$ cat src/rtl/shift_count_register_pkg.sv
// Shared definitions for the shift/count register slice: mode codes for the
// multi-cycle shift engine, shift direction constants and the controller
// state encoding.
//   MODE_LOG : logical shift, vacated bit filled with 0
//   MODE_SER : serial fill from ir (right) / il (left)
//   MODE_ROT : rotate, no bits lost
//   MODE_ARI : arithmetic (MSB replicated on right, logical on left)
package shift_count_register_pkg;

    localparam logic [1:0] MODE_LOG = 2'b00;
    localparam logic [1:0] MODE_SER = 2'b01;
    localparam logic [1:0] MODE_ROT = 2'b10;
    localparam logic [1:0] MODE_ARI = 2'b11;

    localparam logic DIR_RIGHT = 1'b0;
    localparam logic DIR_LEFT  = 1'b1;

    typedef enum logic {
        ST_IDLE  = 1'b0,
        ST_SHIFT = 1'b1
    } state_e;

endpackage

$ cat src/rtl/shift_count_register_step.sv
// Combinational one-bit shifter shared by the single-step sr/sl operations
// and the multi-cycle shift engine.
// Ports:
//   data_i   : value to shift
//   dir_i    : DIR_RIGHT / DIR_LEFT
//   mode_i   : MODE_LOG / MODE_SER / MODE_ROT / MODE_ARI
//   fill_i   : serial fill bit, used only in MODE_SER
//   next_o   : shifted value
//   bitOut_o : the bit that falls off the end (feeds the carry flag)
module shift_step
    import shift_count_register_pkg::*;
#(
    parameter int WIDTH = 8
) (
    input  logic [WIDTH-1:0] data_i,
    input  logic             dir_i,
    input  logic [1:0]       mode_i,
    input  logic             fill_i,
    output logic [WIDTH-1:0] next_o,
    output logic             bitOut_o
);

    logic fillBit;

    // Pick the bit that enters the vacated end, then splice it onto the
    // surviving bits. Arithmetic left is deliberately identical to logical
    // left; only a right shift replicates the sign bit.
    always_comb begin
        fillBit  = 1'b0;
        next_o   = data_i;
        bitOut_o = 1'b0;
        if (dir_i == DIR_LEFT) begin
            bitOut_o = data_i[WIDTH-1];
            case (mode_i)
                MODE_SER: fillBit = fill_i;
                MODE_ROT: fillBit = data_i[WIDTH-1];
                default:  fillBit = 1'b0;
            endcase
            next_o = {data_i[WIDTH-2:0], fillBit};
        end else begin
            bitOut_o = data_i[0];
            case (mode_i)
                MODE_SER: fillBit = fill_i;
                MODE_ROT: fillBit = data_i[0];
                MODE_ARI: fillBit = data_i[WIDTH-1];
                default:  fillBit = 1'b0;
            endcase
            next_o = {fillBit, data_i[WIDTH-1:1]};
        end
    end

endmodule

$ cat src/rtl/shift_count_register.sv
// General-purpose WIDTH-bit accumulator/operand register with clear, load,
// (optionally saturating) increment/decrement, single-bit shifts and a
// multi-cycle shift-by-N engine with a start/busy/done handshake.
// Ports:
//   clk, rst_n          : clock, synchronous active-low reset
//   cl, ld, in          : clear, parallel load and its data
//   inc, dec            : count up / down by one
//   sr, ir, sl, il      : single-bit shifts and their serial fill bits
//   start, dir, mode, amt : launch a multi-cycle shift (sampled in IDLE)
//   busy, done          : engine active, one-cycle completion pulse
//   out                 : register contents
//   zero, neg           : out == 0, out MSB (combinational)
//   carry               : registered carry / borrow / last-bit-out flag
module shift_count_register
    import shift_count_register_pkg::*;
#(
    parameter int   WIDTH    = 8,
    parameter bit   SATURATE = 1'b0,
    localparam int  AMT_W    = $clog2(WIDTH) + 1
) (
    input  logic             clk,
    input  logic             rst_n,
    input  logic             cl,
    input  logic             ld,
    input  logic [WIDTH-1:0] in,
    input  logic             inc,
    input  logic             dec,
    input  logic             sr,
    input  logic             ir,
    input  logic             sl,
    input  logic             il,
    input  logic             start,
    input  logic             dir,
    input  logic [1:0]       mode,
    input  logic [AMT_W-1:0] amt,
    output logic             busy,
    output logic             done,
    output logic [WIDTH-1:0] out,
    output logic             zero,
    output logic             neg,
    output logic             carry
);

    localparam logic [WIDTH-1:0] ONE     = WIDTH'(1);
    localparam logic [AMT_W-1:0] CNT_ONE = AMT_W'(1);

    state_e           state_q;
    logic [WIDTH-1:0] out_q;
    logic             carry_q;
    logic             busy_q;
    logic             done_q;
    logic             dir_q;
    logic [1:0]       mode_q;
    logic [AMT_W-1:0] cnt_q;

    logic             stepDir_d;
    logic [1:0]       stepMode_d;
    logic             stepFill_d;
    logic [WIDTH-1:0] stepNext_d;
    logic             stepBit_d;
    logic             atMax;
    logic             atMin;

    // The single shifter is steered by the engine while shifting; in IDLE it
    // serves sr/sl as a serial-fill shift, with sr winning over sl.
    assign stepDir_d  = (state_q == ST_SHIFT) ? dir_q  : (sr ? DIR_RIGHT : DIR_LEFT);
    assign stepMode_d = (state_q == ST_SHIFT) ? mode_q : MODE_SER;
    assign stepFill_d = (stepDir_d == DIR_LEFT) ? il : ir;

    assign atMax = &out_q;
    assign atMin = ~|out_q;

    shift_step #(
        .WIDTH (WIDTH)
    ) u_step (
        .data_i   (out_q),
        .dir_i    (stepDir_d),
        .mode_i   (stepMode_d),
        .fill_i   (stepFill_d),
        .next_o   (stepNext_d),
        .bitOut_o (stepBit_d)
    );

    // Controller and datapath in one register block. IDLE takes exactly one
    // action per cycle in priority order; SHIFT ignores everything except cl
    // (abort without a done pulse). done defaults low so it is a single pulse.
    always_ff @(posedge clk) begin
        if (!rst_n) begin
            state_q <= ST_IDLE;
            out_q   <= '0;
            carry_q <= 1'b0;
            busy_q  <= 1'b0;
            done_q  <= 1'b0;
            dir_q   <= 1'b0;
            mode_q  <= 2'b00;
            cnt_q   <= '0;
        end else begin
            done_q <= 1'b0;
            case (state_q)
                ST_IDLE: begin
                    if (cl) begin
                        out_q   <= '0;
                        carry_q <= 1'b0;
                    end else if (ld) begin
                        out_q   <= in;
                        carry_q <= 1'b0;
                    end else if (start) begin
                        if (amt == '0) begin
                            done_q <= 1'b1;
                        end else begin
                            state_q <= ST_SHIFT;
                            busy_q  <= 1'b1;
                            dir_q   <= dir;
                            mode_q  <= mode;
                            cnt_q   <= amt;
                        end
                    end else if (inc) begin
                        if (atMax && SATURATE) begin
                            carry_q <= 1'b1;
                        end else begin
                            out_q   <= out_q + ONE;
                            carry_q <= atMax;
                        end
                    end else if (dec) begin
                        if (atMin && SATURATE) begin
                            carry_q <= 1'b1;
                        end else begin
                            out_q   <= out_q - ONE;
                            carry_q <= atMin;
                        end
                    end else if (sr || sl) begin
                        out_q   <= stepNext_d;
                        carry_q <= stepBit_d;
                    end
                end
                ST_SHIFT: begin
                    if (cl) begin
                        state_q <= ST_IDLE;
                        busy_q  <= 1'b0;
                        out_q   <= '0;
                        carry_q <= 1'b0;
                    end else begin
                        out_q   <= stepNext_d;
                        carry_q <= stepBit_d;
                        cnt_q   <= cnt_q - CNT_ONE;
                        if (cnt_q == CNT_ONE) begin
                            state_q <= ST_IDLE;
                            busy_q  <= 1'b0;
                            done_q  <= 1'b1;
                        end
                    end
                end
                default: begin
                    state_q <= ST_IDLE;
                    busy_q  <= 1'b0;
                end
            endcase
        end
    end

    assign out   = out_q;
    assign carry = carry_q;
    assign busy  = busy_q;
    assign done  = done_q;
    assign zero  = ~|out_q;
    assign neg   = out_q[WIDTH-1];

endmodule

$ cat config.mk
export PLATFORM = asap7
export DESIGN_NAME = shift_count_register
export DESIGN_NICKNAME = d
export VERILOG_FILES = /design/src/rtl/shift_count_register_pkg.sv /design/src/rtl/shift_count_register_step.sv /design/src/rtl/shift_count_register.sv
export SDC_FILE = /design/constraint.sdc
export NUM_CORES = 1
export LEC_CHECK = 0
export ABC_AREA = 1
export BUFFER_PORTS_ARGS = -buffer_cell BUFx2_ASAP7_75t_R
export CAP_MARGIN = 20
export CORE_AREA = 0.5 0.5 8.5 8.7
export CORNER = WC
export DETAILED_ROUTE_END_ITERATION = 16
export DIE_AREA = 0 0 9 9.2
export HOLD_SLACK_MARGIN = 3.0
export PLACE_DENSITY = 0.77
export RECOVER_POWER = 100
export SYNTH_ARGS = -nofsm -noshare
export SYNTH_HDL_FRONTEND = slang
export SYNTH_SLANG_ARGS = --single-unit
export TNS_END_PERCENT = 1
$ cat constraint.sdc
# times in ps, capacitances in fF
create_clock -name clk -period 445 [get_ports clk]
set_input_delay 44.5 -clock clk [delete_from_list [all_inputs] [get_ports clk]]
set_output_delay 44.5 -clock clk [all_outputs]
set_load 0.5 [all_outputs]
$ cat asap7_excerpts/config.mk
# Some lines of asap7/config.mk
# A value set with ?= is a default, which the design's own settings replace.
export DONT_USE_CELLS          = *x1p*_ASAP7* *xp*_ASAP7*
export DONT_USE_CELLS          += SDF* ICG*
export IO_PLACER_H             ?= M4
export IO_PLACER_V             ?= M5
export PLACE_DENSITY ?= 0.60
export MIN_ROUTING_LAYER       ?= M2
export MIN_CLK_ROUTING_LAYER   ?= M4
export MAX_ROUTING_LAYER       ?= M7
$ cat asap7_excerpts/tech.lef
# Some lines of asap7/lef/asap7_tech_1x_201209.lef
LAYER M1
  TYPE ROUTING ;
  DIRECTION VERTICAL ;
  PITCH 0.036 ;
  WIDTH 0.018 ;
END M1
LAYER M2
  TYPE ROUTING ;
  DIRECTION HORIZONTAL ;
  WIDTH 0.018 ;
  PITCH 0.045 0.036 ;
END M2
LAYER M3
  TYPE ROUTING ;
  DIRECTION VERTICAL ;
  PITCH 0.036 ;
  WIDTH 0.018 ;
END M3
LAYER M4
  TYPE ROUTING ;
  DIRECTION HORIZONTAL ;
  PITCH 0.048 ;
  WIDTH 0.024 ;
END M4
LAYER M5
  TYPE ROUTING ;
  DIRECTION VERTICAL ;
  PITCH 0.048 ;
  WIDTH 0.024 ;
END M5
LAYER M6
  TYPE ROUTING ;
  DIRECTION HORIZONTAL ;
  PITCH 0.064 ;
  WIDTH 0.032 ;
END M6
LAYER M7
  TYPE ROUTING ;
  DIRECTION VERTICAL ;
  PITCH 0.064 ;
  WIDTH 0.032 ;
  TYPE ROUTING ;
  DIRECTION VERTICAL ;
END M7
# Some lines of asap7/lef/asap7sc7p5t_28_R_1x_220121a.lef
SITE asap7sc7p5t
  CLASS CORE ;
  SIZE 0.054 BY 0.270 ;
END asap7sc7p5t
$ cat asap7_excerpts/setRC.tcl
# Some lines of asap7/setRC.tcl
# kohm/um and fF/um, for estimates until the routed wires are extracted.
set_layer_rc -layer M2 -resistance 4.62311E-02 -capacitance 1.84542E-01
set_layer_rc -layer M3 -resistance 3.63251E-02 -capacitance 1.53955E-01
set_layer_rc -layer M4 -resistance 2.03083E-02 -capacitance 1.89434E-01
set_layer_rc -layer M5 -resistance 1.93005E-02 -capacitance 1.71593E-01
set_layer_rc -layer M6 -resistance 1.18619E-02 -capacitance 1.76146E-01
set_layer_rc -layer M7 -resistance 1.25311E-02 -capacitance 1.47030E-01
set_wire_rc -signal -resistance 3.23151E-02 -capacitance 1.73323E-01
set_wire_rc -clock -resistance 5.13971E-02 -capacitance 1.44549E-01
$ cat asap7_excerpts/cells.lib
/* Excerpt of the cell library that the flow read, with its values unchanged. Cells: for some kinds
   of gate, the type with the most total area after synthesis of the first run. Some cells of the
   worst setup path after synthesis of the first run are included. Some of that path's arcs have
   their delay table, with only the index points near the path's slews and loads. Where several
   tables fit an arc's edges, the slowest sets its delay; tables that set no delay on this path are
   left out. All files have the units and conditions of the first. Other cells, attributes and
   tables are omitted. */
/* asap7/lib/NLDM/asap7sc7p5t_AO_RVT_SS_nldm_211120.lib.gz */
library (asap7sc7p5t_AO_RVT_SS_nldm_211120) {
  delay_model : table_lookup;
  capacitive_load_unit (1,ff);
  leakage_power_unit : "1pW";
  time_unit : "1ps";
  voltage_unit : "1V";
  nom_temperature : 100;
  nom_voltage : 0.63;
  operating_conditions (PVT_0P63V_100C) {
    process : 1;
    temperature : 100;
    voltage : 0.63;
  }
  lu_table_template (delay_template_7x7_x1) {
    variable_1 : input_net_transition;
    variable_2 : total_output_net_capacitance;
  }
  cell (AOI21x1_ASAP7_75t_R) {
    area : 0.11664;
    leakage_power () {
      value : 1808.77;
    }
    pin (Y) {
      direction : output;
      function : "(!A1 * !B) + (!A2 * !B)";
      timing () {
        related_pin : "B";
        timing_sense : negative_unate;
        timing_type : combinational;
        when : "(A1 * !A2)";
        cell_fall (delay_template_7x7_x1) {
          index_1 ("20, 40, 80");
          index_2 ("0.72, 1.44");
          values ( \
            "14.2213, 17.3243", \
            "19.1656, 23.3249", \
            "25.931, 31.9735" \
          );
        }
      }
    }
    pin (A1) {
      direction : input;
      capacitance : 1.02945;
    }
    pin (A2) {
      direction : input;
      capacitance : 0.885352;
    }
    pin (B) {
      direction : input;
      capacitance : 1.06635;
    }
  }
}
/* asap7/lib/NLDM/asap7sc7p5t_INVBUF_RVT_SS_nldm_220122.lib.gz */
library (asap7sc7p5t_INVBUF_RVT_SS_nldm_211120) {
  lu_table_template (delay_template_7x7_x1) {
    variable_1 : input_net_transition;
    variable_2 : total_output_net_capacitance;
  }
  cell (BUFx6f_ASAP7_75t_R) {
    area : 0.1458;
    pin (Y) {
      direction : output;
      function : "A";
      timing () {
        related_pin : "A";
        timing_sense : positive_unate;
        timing_type : combinational;
        cell_rise (delay_template_7x7_x1) {
          index_1 ("40, 80, 160");
          index_2 ("5.76, 11.52");
          values ( \
            "36.4116, 43.1712", \
            "45.89, 52.7456", \
            "59.2984, 66.3618" \
          );
        }
      }
    }
    pin (A) {
      direction : input;
      capacitance : 1.11924;
    }
  }
}
/* asap7/lib/NLDM/asap7sc7p5t_OA_RVT_SS_nldm_211120.lib.gz */
library (asap7sc7p5t_OA_RVT_SS_nldm_211120) {
  lu_table_template (delay_template_7x7_x1) {
    variable_1 : input_net_transition;
    variable_2 : total_output_net_capacitance;
  }
  cell (OA21x2_ASAP7_75t_R) {
    area : 0.10206;
    leakage_power () {
      value : 2495.68;
    }
    pin (Y) {
      direction : output;
      function : "(A1 * B) + (A2 * B)";
    }
    pin (A1) {
      direction : input;
      capacitance : 0.513005;
    }
    pin (A2) {
      direction : input;
      capacitance : 0.542924;
    }
    pin (B) {
      direction : input;
      capacitance : 0.531608;
    }
  }
  cell (OAI21x1_ASAP7_75t_R) {
    area : 0.11664;
    pin (Y) {
      direction : output;
      function : "(!A1 * !A2) + (!B)";
      timing () {
        related_pin : "A1";
        timing_sense : negative_unate;
        timing_type : combinational;
        cell_fall (delay_template_7x7_x1) {
          index_1 ("10, 20, 40");
          index_2 ("0.72, 1.44");
          values ( \
            "12.0554, 15.3365", \
            "14.4147, 17.9204", \
            "17.9391, 22.0894" \
          );
        }
      }
    }
    pin (A1) {
      direction : input;
      capacitance : 1.02824;
    }
    pin (A2) {
      direction : input;
      capacitance : 0.874367;
    }
    pin (B) {
      direction : input;
      capacitance : 1.16756;
    }
  }
}
/* asap7/lib/NLDM/asap7sc7p5t_SEQ_RVT_SS_nldm_220123.lib */
library (asap7sc7p5t_SEQ_RVT_SS_nldm_220123) {
  lu_table_template (delay_template_7x7) {
    variable_1 : input_net_transition;
    variable_2 : total_output_net_capacitance;
  }
  cell (DFFHQNx1_ASAP7_75t_R) {
    area : 0.2916;
    leakage_power () {
      value : 3148.24;
    }
    pin (QN) {
      direction : output;
      function : "IQN";
      timing () {
        related_pin : "CLK";
        timing_sense : non_unate;
        timing_type : rising_edge;
        cell_fall (delay_template_7x7) {
          index_1 ("5, 10, 20");
          index_2 ("0.72, 1.44");
          values ( \
            "68.9433, 77.2515", \
            "70.7562, 79.0601", \
            "74.375, 82.6789" \
          );
        }
      }
    }
    pin (CLK) {
      direction : input;
      capacitance : 0.446638;
    }
    pin (D) {
      direction : input;
      capacitance : 0.524726;
    }
    ff (IQN,IQNN) {
      clocked_on : "CLK";
      next_state : "!D";
    }
  }
}
/* asap7/lib/NLDM/asap7sc7p5t_SIMPLE_RVT_SS_nldm_211120.lib.gz */
library (asap7sc7p5t_SIMPLE_RVT_SS_nldm_211120) {
  lu_table_template (delay_template_7x7_x1) {
    variable_1 : input_net_transition;
    variable_2 : total_output_net_capacitance;
  }
  cell (NAND2x1_ASAP7_75t_R) {
    area : 0.08748;
    pin (Y) {
      direction : output;
      function : "(!A) + (!B)";
      timing () {
        related_pin : "B";
        timing_sense : negative_unate;
        timing_type : combinational;
        cell_fall (delay_template_7x7_x1) {
          index_1 ("20, 40");
          index_2 ("0.72, 1.44");
          values ( \
            "13.6523, 17.3212", \
            "17.6222, 22.6604" \
          );
        }
      }
    }
    pin (A) {
      direction : input;
      capacitance : 0.924899;
    }
    pin (B) {
      direction : input;
      capacitance : 0.924444;
    }
  }
  cell (NOR2x1_ASAP7_75t_R) {
    area : 0.08748;
    leakage_power () {
      value : 1352.53;
    }
    pin (Y) {
      direction : output;
      function : "(!A * !B)";
    }
    pin (A) {
      direction : input;
      capacitance : 0.940205;
    }
    pin (B) {
      direction : input;
      capacitance : 0.955654;
    }
  }
}
**Cells and area after synthesis of the first run, for the excerpt's cell types**

Instances and area:

| library cell | number | area (um2) |
|---|---|---|
| DFFHQNx1 | 19 | 5.540 |
| AOI21x1 | 25 | 2.916 |
| OA21x2 | 25 | 2.552 |
| NOR2x1 | 25 | 2.187 |
| OAI21x1 | 18 | 2.100 |
| NAND2x1 | 19 | 1.662 |
| BUFx6f | 4 | 0.583 |
| types not in the excerpt (18) | 118 | 9.944 |
| all cells | 253 | 27.483 |

**Worst setup path after synthesis of the first run, arc by arc**

OpenSTA, ideal clock, no wires.

- Kind: reg-to-reg
- Launch clock arrival: 0.0 ps

Arcs:

| library cell | timing arc | edges | input transition (ps) | output load (fF) | cell delay (ps) |
|---|---|---|---|---|---|
| DFFHQNx1 | CLK->QN | rise->fall | 0.0 | 1.12 | 71.7 |
| BUFx6f | A->Y | fall->fall | 35.8 | 6.93 | 38.8 |
| OAI21x1 | A1->Y | fall->rise | 19.4 | 8.34 | 67.9 |
| BUFx6f | A->Y | rise->rise | 128.5 | 9.21 | 58.2 |
| AOI21x1 | B->Y | rise->fall | 31.5 | 0.88 | 17.9 |
| AOI21x1 | A2->Y | fall->rise | 22.1 | 1.81 | 26.3 |
| NAND2x1 | B->Y | rise->fall | 37.7 | 0.88 | 18.3 |
| AOI21x1 | A2->Y | fall->rise | 19.9 | 1.03 | 20.8 |
| OAI21x1 | A1->Y | rise->fall | 29.0 | 0.88 | 16.9 |
| AOI21x1 | A2->Y | fall->rise | 18.6 | 0.52 | 17.2 |

- Arrival: 354.0 ps
- Required time: 415.0 ps
- Setup slack: 61.0 ps

==> results of run 1 <==
worst paths after layout:
| kind | from | to | slack, ps | cells past startpoint |
|---|---|---|---|---|
| worst min-delay path | dir | dir_q | 19 | 2 |
| worst max-delay path | out[1] | zero | 17 | 6 |
| worst min register to register | carry | carry | 99 | 2 |
| worst max register to register | state_q | out[7] | 28 | 9 |
cells in the final DEF (no fill, tap or decap), drive strengths merged, types with 2 or more instances in the layout:
| cell type | synthesis | final |
|---|---|---|
| BUF | 20 | 59 |
| INV | 37 | 37 |
| AO21 | 26 | 26 |
| NOR2 | 26 | 26 |
| OA21 | 25 | 25 |
| AOI21 | 25 | 25 |
| NAND2 | 22 | 22 |
| DFFHQN | 19 | 19 |
| OAI21 | 18 | 18 |
| AND2 | 10 | 10 |
| XOR2 | 6 | 6 |
| OA211 | 5 | 5 |
| AND3 | 4 | 4 |
| NAND3 | 3 | 3 |
| AND4 | 2 | 2 |
| AO221 | 2 | 2 |
worst max-delay path, stage by stage (launching register included):
cell and delay (ps):
DFFHQNx1 92, NAND2x1 45, NOR2x1 33, BUFx2 43, NAND2x1 28, NOR2x1 33, BUFx2 41
power groups by stage:
stage	Clock, mW	Combinational [mW]	Sequential (mW)
CTS	0.0197	0.0507	0.0454
floorplan	0	0.0418	0.0469
global placement	0	0.0494	0.0474
finish	0.0197	0.0506	0.0454
detailed placement	0	0.0498	0.0475
global route	0.0206	0.0531	0.0456
cell type report:
class | instances | area (µm²) | share of cell area [%]
clock buffers | 4 | 0.292 | 0.919
inverters | 37 | 1.66 | 5.24
multi-input cells | 177 | 18.4 | 58.0
flip-flops and latches | 19 | 5.54 | 17.5
well taps | 60 | 1.75 | 5.51
repair buffers | 55 | 4.10 | 12.9
kinds of logic after synthesis:
kind of cell              count (synthesis)
buffers and inverters                    57
AOI/OAI and AO/OA                       103
and+or+nand+nor                          68
xor gates and xnor gates                  6
DFF                                      19
metal layers:
layer	global-route usage [%]	wire length, µm	vias to the layer above
M1	-	-	905
M2	19.9	216	1175
M3	17.0	263	118
M4	2.20	48	19
M5	1.52	10	0
M6	0	0	0
M7	0	0	-
registers in the layout, summed over array words and instances, names as in the netlist:
name,cells
out,8
cnt_q,4
mode_q,2
busy,1
carry,1
dir_q,1
done,1
state_q,1
per-stage QoR:
stage	hold slack (ps)	setup WS [ps]	area (µm²)
2_1_floorplan	61.6	61.0	27.5
3_3_place_gp	87.4	44.1	31.3
3_5_place_dp	87.2	38.0	31.3
4_1_cts	4.44	18.6	31.7
5_1_grt	14.5	2.44	31.7
6_report	19.4	16.9	31.7
what timing repair did:
item / CTS / global route
endpoints found under the setup margin: 1 / 0
setup buffers: 2 / 0
hold endpoints to repair: 0 / 1
hold buffers: 0 / 1
==> metrics.md, run 1 <==
| Metric | Value |
|---|---|
| Tmin final | `428 ps` |
| GRT overflow | `0` |
| Share of layout cells above drive strength 1 | `38.4%` |
| Synth Flop Type | `DFFHQNx1` |
| Port Buf Inserts | `38` |
| Clk Latency, worst-skew pair | `70 ps` |
| Global-route wire length before repair | `902 µm` |
| DP HPWL | `425 µm` |
| Period utilisation layout | `96.2%` |
| Clock skew | `8.80 ps` |
| Ports | `39` |
| Clock buffer depth | `2` |
| Yosys top cell by area | `DFFHQNx1` |
| Flop and latch count out of synthesis | `19` |
| Final setup violation count | `0` |
| DR pass1 iterations | `2` |
| Crit path kind | `register to primary output` |
| P_int | `0.0737 mW` |
| Placeable Area | `64.3 µm²` |
| CP arrival | `384 ps` |
| Iteration-0 DRC Markers | `20` |
| Dpl cells | `345` |
| Util after Layout | `49.3%` |
| Diode count | `0` |
| Critical path peak fanout | `3` |
| GRT Overall Usage | `8.40%` |
| RD Place Congestion | `0.560` |
| H-Tree Depth | `1` |
| Pleak | `365 nW` |
| Vias per cell | `6.30` |
| Ys async rst share | `0%` |
| Via count | `2217` |
| Outcome | `complete, no violations` |
| Pwr Density | `3650 nW/µm²` |
| Top cells by area, synth | `DFFHQNx1, AOI21x1, OA21x2` |
| Vias in the first global route | `2115` |
| CTS tree | `built` |
| Most frequent cells after synthesis | `INVx1, AO21x1, AOI21x1, NOR2x1, OA21x2` |
| CTS sink cnt | `19` |
| Combinational power share | `43.8%` |
| Starting Density | `42.7%` |
| Unrepaired setup endpoints after global routing | `no` |
| Final nets | `319` |
| Post-synthesis simple-gate area fraction | `23.4%` |
| Syn Std Cell Area | `27.5 µm²` |
| Post-synthesis adder-cell area fraction | `0%` |
| Syn_area_per_cell | `0.109 µm²` |
| Pwr Total | `0.116 mW` |
| Pin count of the biggest net entering global routing | `20` |
| Largest family of logic cells by synthesized area | `compound AO/OA/AOI/OAI gates` |
| Yosys top cell area share | `20.2%` |
| Die area | `82.8 µm²` |
| Die width | `9 µm` |
| Num CTS Buffers | `3` |
| DR DRC count | `0` |
| DIE HEIGHT | `9.20 µm` |
| Fin. Hold Viols | `0` |
| CP Capture Type | `primary output` |
| CP required | `401 ps` |
| Syn Inst Count | `253` |
| Root buffer cell | `BUFx2` |
| Clock power frac | `17.0%` |
| Post-synthesis sequential area ratio | `20.2%` |
| Final setup TNS | `0 ps` |
| Switching share of total power | `35.9%` |
| CTS clk-pin slew, worst paths | `48 ps` |
| Relative slew slack | `65.5%` |
| Netlist cell types | `25` |
| Antenna Nets Post-Route | `0` |
| Worst setup SP type | `register` |
| DRT Wirelength | `539 µm` |
| Final Max Tran Viols | `0` |
| Cts repair resizes | `0` |
| VDD IR max | `1210 µV` |
| Mapped Nets | `279` |
| Worst min path class | `primary input to register` |
| Ys Warns | `1` |
| Tightest Pin Transition | `110 ps` |
| Most common cell in the netlist | `INVx1` |
| Core Rows | `30` |
| Fmax | `2340 MHz` |
| Psw | `0.0416 mW` |
| Compound-Gate Fraction of Synth Area | `40.0%` |
| Filler Cell Count | `364` |
| # Max-Cap Violations | `0` |
| Per-cell routed wire length | `1.53 µm` |
| Non-Filler Instances | `352` |
| P&R area growth vs syn | `15.4%` |
| Sequential share of power | `39.2%` |
| XOR/XNOR Fraction of Synth Area | `3.50%` |
Note: power is estimated with default switching activity, not from simulation.
==> run 2, diff against run 1 <==
PLACE_DENSITY = 0.8   (was 0.77)
RECOVER_POWER = unset   (was 100)
clock period = 360 ps   (was 445 ps; I/O delays follow)
==> run 2 against run 1 <==
The run now ends with negative setup slack unresolved; first-iteration DRC count grew 65%; wire length rose by 11%; clock-buffer cell count unchanged; die area unchanged; critical path type unchanged; largest power group unchanged.
==> metrics.md, run 2 (synthesized netlist as in run 1, its figures left out) <==
| Metric | Value |
|---|---|
| Outcome | `finished, violations left` |
| Violated checks | `negative setup slack` |
| Via count | `2419` |
| DR DRC count | `0` |
| Clock buffer depth | `2` |
| Fmax | `2650 MHz` |
| CTS sink cnt | `19` |
| RD Place Congestion | `0.612` |
| CP required | `324 ps` |
| CTS clk-pin slew, worst paths | `58 ps` |
| R2r startpoint | `state_q` |
| Worst setup SP type | `register` |
| Post-route cell area | `35.9 µm²` |
| Period utilisation layout | `105%` |
| Unrepaired setup endpoints after global routing | `yes` |
| R2R Path End | `out[1]` |
| Die width | `9 µm` |
| Num CTS Buffers | `3` |
| Area of placed instances | `33.9 µm²` |
| Largest register FFs | `8` |
| Flop2flop setup slack | `-17 ps` |
| Relative slew slack | `65.1%` |
| Crit path kind | `register to primary output` |
| Most frequent cells in the layout | `BUFx2, INVx1, AO21x1, OA21x2, AOI21x1` |
| # Max-Cap Violations | `0` |
| Pwr Total | `0.164 mW` |
| Psw | `0.0562 mW` |
| Per-cell routed wire length | `1.51 µm` |
| CTS tree | `built` |
| Ports | `39` |
| DIE HEIGHT | `9.20 µm` |
| CP Capture Type | `primary output` |
| Pin count of the biggest net entering global routing | `17` |
| Share of layout cells above drive strength 1 | `49.9%` |
| Combinational power share | `46.1%` |
| Final WS setup | `-17.6 ps` |
| VDD IR max | `1770 µV` |
| Global-route wire length before repair | `974 µm` |
| Crit path to | `zero` |
| Tmin final | `378 ps` |
| CP Launch Point | `out[1]` |
| Clk Latency, worst-skew pair | `71 ps` |
| Critical path peak fanout | `3` |
| Pleak | `453 nW` |
| Vias per cell | `6.09` |
| Switching share of total power | `34.4%` |
| Commonest non-fill, non-tap cell in the layout | `BUFx2` |
| Fin. Hold Viols | `0` |
| Root buffer cell | `BUFx2` |
| Tightest Pin Transition | `112 ps` |
| Filler Cell Count | `348` |
| P_int | `0.107 mW` |
| DRT Wirelength | `598 µm` |
| Die area | `82.8 µm²` |
| Antenna Nets Post-Route | `0` |
| GRT Overall Usage | `9.15%` |
| CP arrival | `342 ps` |
| Final setup violation count | `14` |
| Core Rows | `30` |
| Final nets | `364` |
| Worst min path class | `primary input to register` |
| Clock skew | `7.43 ps` |
| Starting Density | `42.7%` |
| P&R area growth vs syn | `30.8%` |
| Diode count | `0` |
| GRT overflow | `0` |
| Vias in the first global route | `2357` |
| Area of the multi-input gates | `18.7 µm²` |
| H-Tree Depth | `1` |
| Iteration-0 DRC Markers | `33` |
| Register Area | `5.54 µm²` |
| Pwr Density | `4550 nW/µm²` |
| Port Buf Inserts | `38` |
| Sequential share of power | `34.1%` |
| DR pass1 iterations | `4` |
| DP HPWL | `464 µm` |
| Final Max Tran Viols | `0` |
| Worst r2r path cells | `7` |
| Placeable Area | `64.3 µm²` |
| Clock power frac | `19.7%` |
run 2: cell types whose count changed in the layout (fill, tap and decap cells not counted):
| cell | delta |
|---|---|
| BUFx6f | +3 |
| NAND2x1 | -2 |
| BUFx3 | +14 |
| AO21x2 | +1 |
| BUFx2 | +26 |
| NAND2x2 | +2 |
| INVx3 | +1 |
| BUFx10 | +1 |
| INVx1 | -5 |
| NOR2x2 | +3 |
| NOR2x1 | -3 |
| AO21x1 | -1 |
| INVx2 | +5 |
run 2: repair_timing:
item                                   4_1_cts  5_1_grt
gates cloned                                 0        1
setup buffers                                9        3
resized for setup                           11        7
setup endpoints to repair                   17       17
hold buffers                                 1        0
pin swaps                                   11        8
endpoints found under the hold margin        1        0
run 2: final cells by class:
type,count,area share (%)
Clock buffer,4,1.18
Tap cell,60,4.87
Sequential cell,19,15.4
Timing Repair inverter,1,0.162
Timing Repair Buffer,99,21.5
Multi-Input combinational cell,177,52.0
Inverter,37,4.87
run 2: power groups by stage:
stage | Sequential, mW | Combinational (mW) | Clock (mW)
after floorplan | 0.0579 | 0.0516 | 0
after global placement | 0.0580 | 0.0685 | 0
after detailed placement | 0.0580 | 0.0694 | 0
after CTS | 0.0558 | 0.0741 | 0.0328
after global routing | 0.0561 | 0.0788 | 0.0343
final | 0.0558 | 0.0755 | 0.0322
run 2: worst min path at each step:
| stage | slack (ps) | end | cells past startpoint | startpoint |
|---|---|---|---|---|
| floorplan | 53 | mode_q[0] | 1 | mode[0] |
| global placement | 79 | mode_q[0] | 2 | mode[0] |
| detailed placement | 79 | mode_q[0] | 2 | mode[0] |
| CTS | 7 | mode_q[1] | 2 | mode[1] |
| global route | 5 | dir_q | 2 | dir |
| finish | 8 | state_q | 2 | rst_n |
run 2: through the flow:
| step | std cells | setup slack [ps] | TNS [ps] | hold slack (ps) | utilization [%] |
|---|---|---|---|---|---|
| global route | 397 | -29.7 | -333 | 4.57 | 55.9 |
| detailed placement | 379 | -36.9 | -323 | 78.8 | 52.7 |
| finish | 397 | -17.6 | -162 | 7.69 | 55.9 |
| CTS | 393 | -14.9 | -126 | 7.23 | 55.2 |
| floorplan | 253 | -23.2 | -119 | 53.1 | - |
| global placement | 379 | -27.3 | -209 | 78.9 | 52.7 |
run 2: critical path: stages, from the launching register on:
cell      delay, ps
DFFHQNx1         97
NAND2x1          33
NOR2x1           27
BUFx3            38
NAND2x2          20
NOR2x1           24
BUFx3            34
run 2: layer usage:
layer | global-route usage, % | wire (µm) | part of all wire (%) | up-vias
M1 | - | - | - | 995
M2 | 20.2 | 214 | 36 | 1269
M3 | 20.4 | 316 | 53 | 135
M4 | 1.69 | 57 | 9.5 | 20
M5 | 1.47 | 10 | 1.7 | 0
M6 | 0 | 0 | 0 | 0
M7 | 0 | 0 | 0 | -
==> run 3, diff against run 2 <==
CELL_PAD_IN_SITES_DETAIL_PLACEMENT = 0   (was unset)
CELL_PAD_IN_SITES_GLOBAL_PLACEMENT = 1   (was unset)
CORE_AREA = 0.5 0.5 9 9.2   (was 0.5 0.5 8.5 8.7)
DIE_AREA = 0 0 9.5 9.7   (was 0 0 9 9.2)
PLACE_DENSITY = 0.89   (was 0.8)
==> run 3 against run 2 <==
The flow still finishes with violations (negative setup slack); global-route usage fell by 0.99 points; sequential power is essentially flat; combinational power fell by 2%; clock skew down 0.14 ps; wire length down 3.2%; final cell count decreased by 0.50%; clock power is 26% lower; critical path depth is 2 higher; first-iteration DRC count down 73%; setup slack worse by 5.2 ps; non-clock buffer count is 5 lower; register-to-register slack got worse by 5 ps; critical path type is now register to register; largest power group unchanged.
==> metrics.md, run 3 (synthesized netlist as in run 1, its figures left out) <==
| Metric | Value |
|---|---|
| Outcome | `finished, violations left` |
| Violated checks | `negative setup slack` |
| Ports | `39` |
| Critical path peak fanout | `6` |
| # Max-Cap Violations | `0` |
| Pin count of the biggest net entering global routing | `17` |
| Crit path kind | `register to register` |
| DIE HEIGHT | `9.70 µm` |
| CP arrival | `450 ps` |
| Placeable Area | `72.8 µm²` |
| Die width | `9.50 µm` |
| Iteration-0 DRC Markers | `9` |
| Port Buf Inserts | `38` |
| DRT Wirelength | `579 µm` |
| Via count | `2345` |
| Share of layout cells above drive strength 1 | `48.3%` |
| Global-route wire length before repair | `979 µm` |
| Num CTS Buffers | `3` |
| Starting Density | `37.8%` |
| Die area | `92.2 µm²` |
| Antenna Nets Post-Route | `0` |
| Clock skew | `7.29 ps` |
| Final nets | `358` |
| Area of the multi-input gates | `18.6 µm²` |
| CP Capture Type | `register` |
| Period utilisation layout | `106%` |
| CTS clk-pin slew, worst paths | `54 ps` |
| CTS tree | `built` |
| Worst setup SP type | `register` |
| Tightest Pin Transition | `110 ps` |
| Core Rows | `32` |
| H-Tree Depth | `1` |
| Worst min path class | `primary input to register` |
| Final setup TNS | `-136 ps` |
| CTS sink cnt | `19` |
| Clock buffer depth | `2` |
| Vias in the first global route | `2306` |
| Pwr Density | `4360 nW/µm²` |
| DR DRC count | `0` |
| Unrepaired setup endpoints after global routing | `yes` |
| Clk Latency, worst-skew pair | `68 ps` |
| GRT Overall Usage | `8.16%` |
| Final setup violation count | `10` |
| Tmin final | `383 ps` |
| Per-cell routed wire length | `1.47 µm` |
| RD Place Congestion | `0.530` |
| Pleak | `439 nW` |
| Final WS setup | `-22.7 ps` |
| DR pass1 iterations | `2` |
| Fin. Hold Viols | `0` |
| Commonest non-fill, non-tap cell in the layout | `BUFx2` |
| Diode count | `0` |
| CP required | `427 ps` |
| Fmax | `2610 MHz` |
| Pre-CTS WS | `-27.2 ps` |
| Filler Cell Count | `404` |
| Relative slew slack | `65.6%` |
| P&R area growth vs syn | `28.5%` |
| GRT overflow | `0` |
| Vias per cell | `5.94` |
| VDD IR max | `1430 µV` |
| Root buffer cell | `BUFx2` |
| DP HPWL | `476 µm` |
| Register Area | `5.54 µm²` |
| Most frequent cells in the layout | `BUFx2, INVx1, AO21x1, OA21x2, AOI21x1` |
| Largest register FFs | `8` |
| Final Max Tran Viols | `0` |
-- run 3: final cells by class --
class	instances	share of cell area [%]
clock buffers	4	0.826
inverters	37	4.87
multi-input cells	177	52.8
flip-flops and latches	19	15.7
well taps	64	5.28
repair buffers	94	20.5
-- run 3: path summary, 6_finish.rpt --
path	slack (ps)	cells after the start	to	start
setup / recovery	-23	8	out[1]	state_q
setup reg to reg	-23	8	out[1]	state_q
hold / removal	9	2	mode_q[1]	mode[1]
hold reg to reg	104	2	carry	carry
-- run 3: layer usage --
layer | GRT usage, % | vias up | wire length [µm]
M6 | 0 | 0 | 0
M5 | 1.39 | 0 | 11
M3 | 17.1 | 106 | 291
M1 | - | 983 | -
M2 | 19.3 | 1236 | 227
M4 | 1.45 | 20 | 48
M7 | 0 | - | 0
-- run 3: stage by stage --
step	cells	total power [mW]	hold slack, ps	util [%]	instance area, µm²
4_1_cts	395	0.154	7.71	48.4	35.2
2_1_floorplan	253	0.110	53.1	-	27.5
3_3_place_gp	383	0.127	79.1	46.8	34.1
3_5_place_dp	383	0.127	78.9	46.8	34.1
5_1_grt	395	0.160	4.48	48.5	35.3
6_report	395	0.154	8.54	48.5	35.3
-- run 3: critical path: stages, from the launching register on --
cell,delay (ps)
DFFHQNx1,112
BUFx6f,41
OAI21x1,34
BUFx6f,43
NOR2x2,15
AO21x1,38
AO21x1,32
AND2x2,29
OA21x2,35
-- run 3: timing repair --
item                                   CTS  global route
setup buffers                            7             0
hold buffers                             1             0
endpoints found under the hold margin    1             0
setup endpoints to repair               19            19
pin swaps                                5             3
cloned                                   0             0
gates resized for setup                 11             2
-- run 3: power by group --
group | internal [mW] | total, mW | switching [mW] | leakage [nW]
Clock | 0.00882 | 0.0239 | 0.0151 | 3.77
Sequential | 0.0532 | 0.0559 | 0.00273 | 50.9
Combinational | 0.0372 | 0.0740 | 0.0364 | 384
Total | 0.0992 | 0.154 | 0.0542 | 439
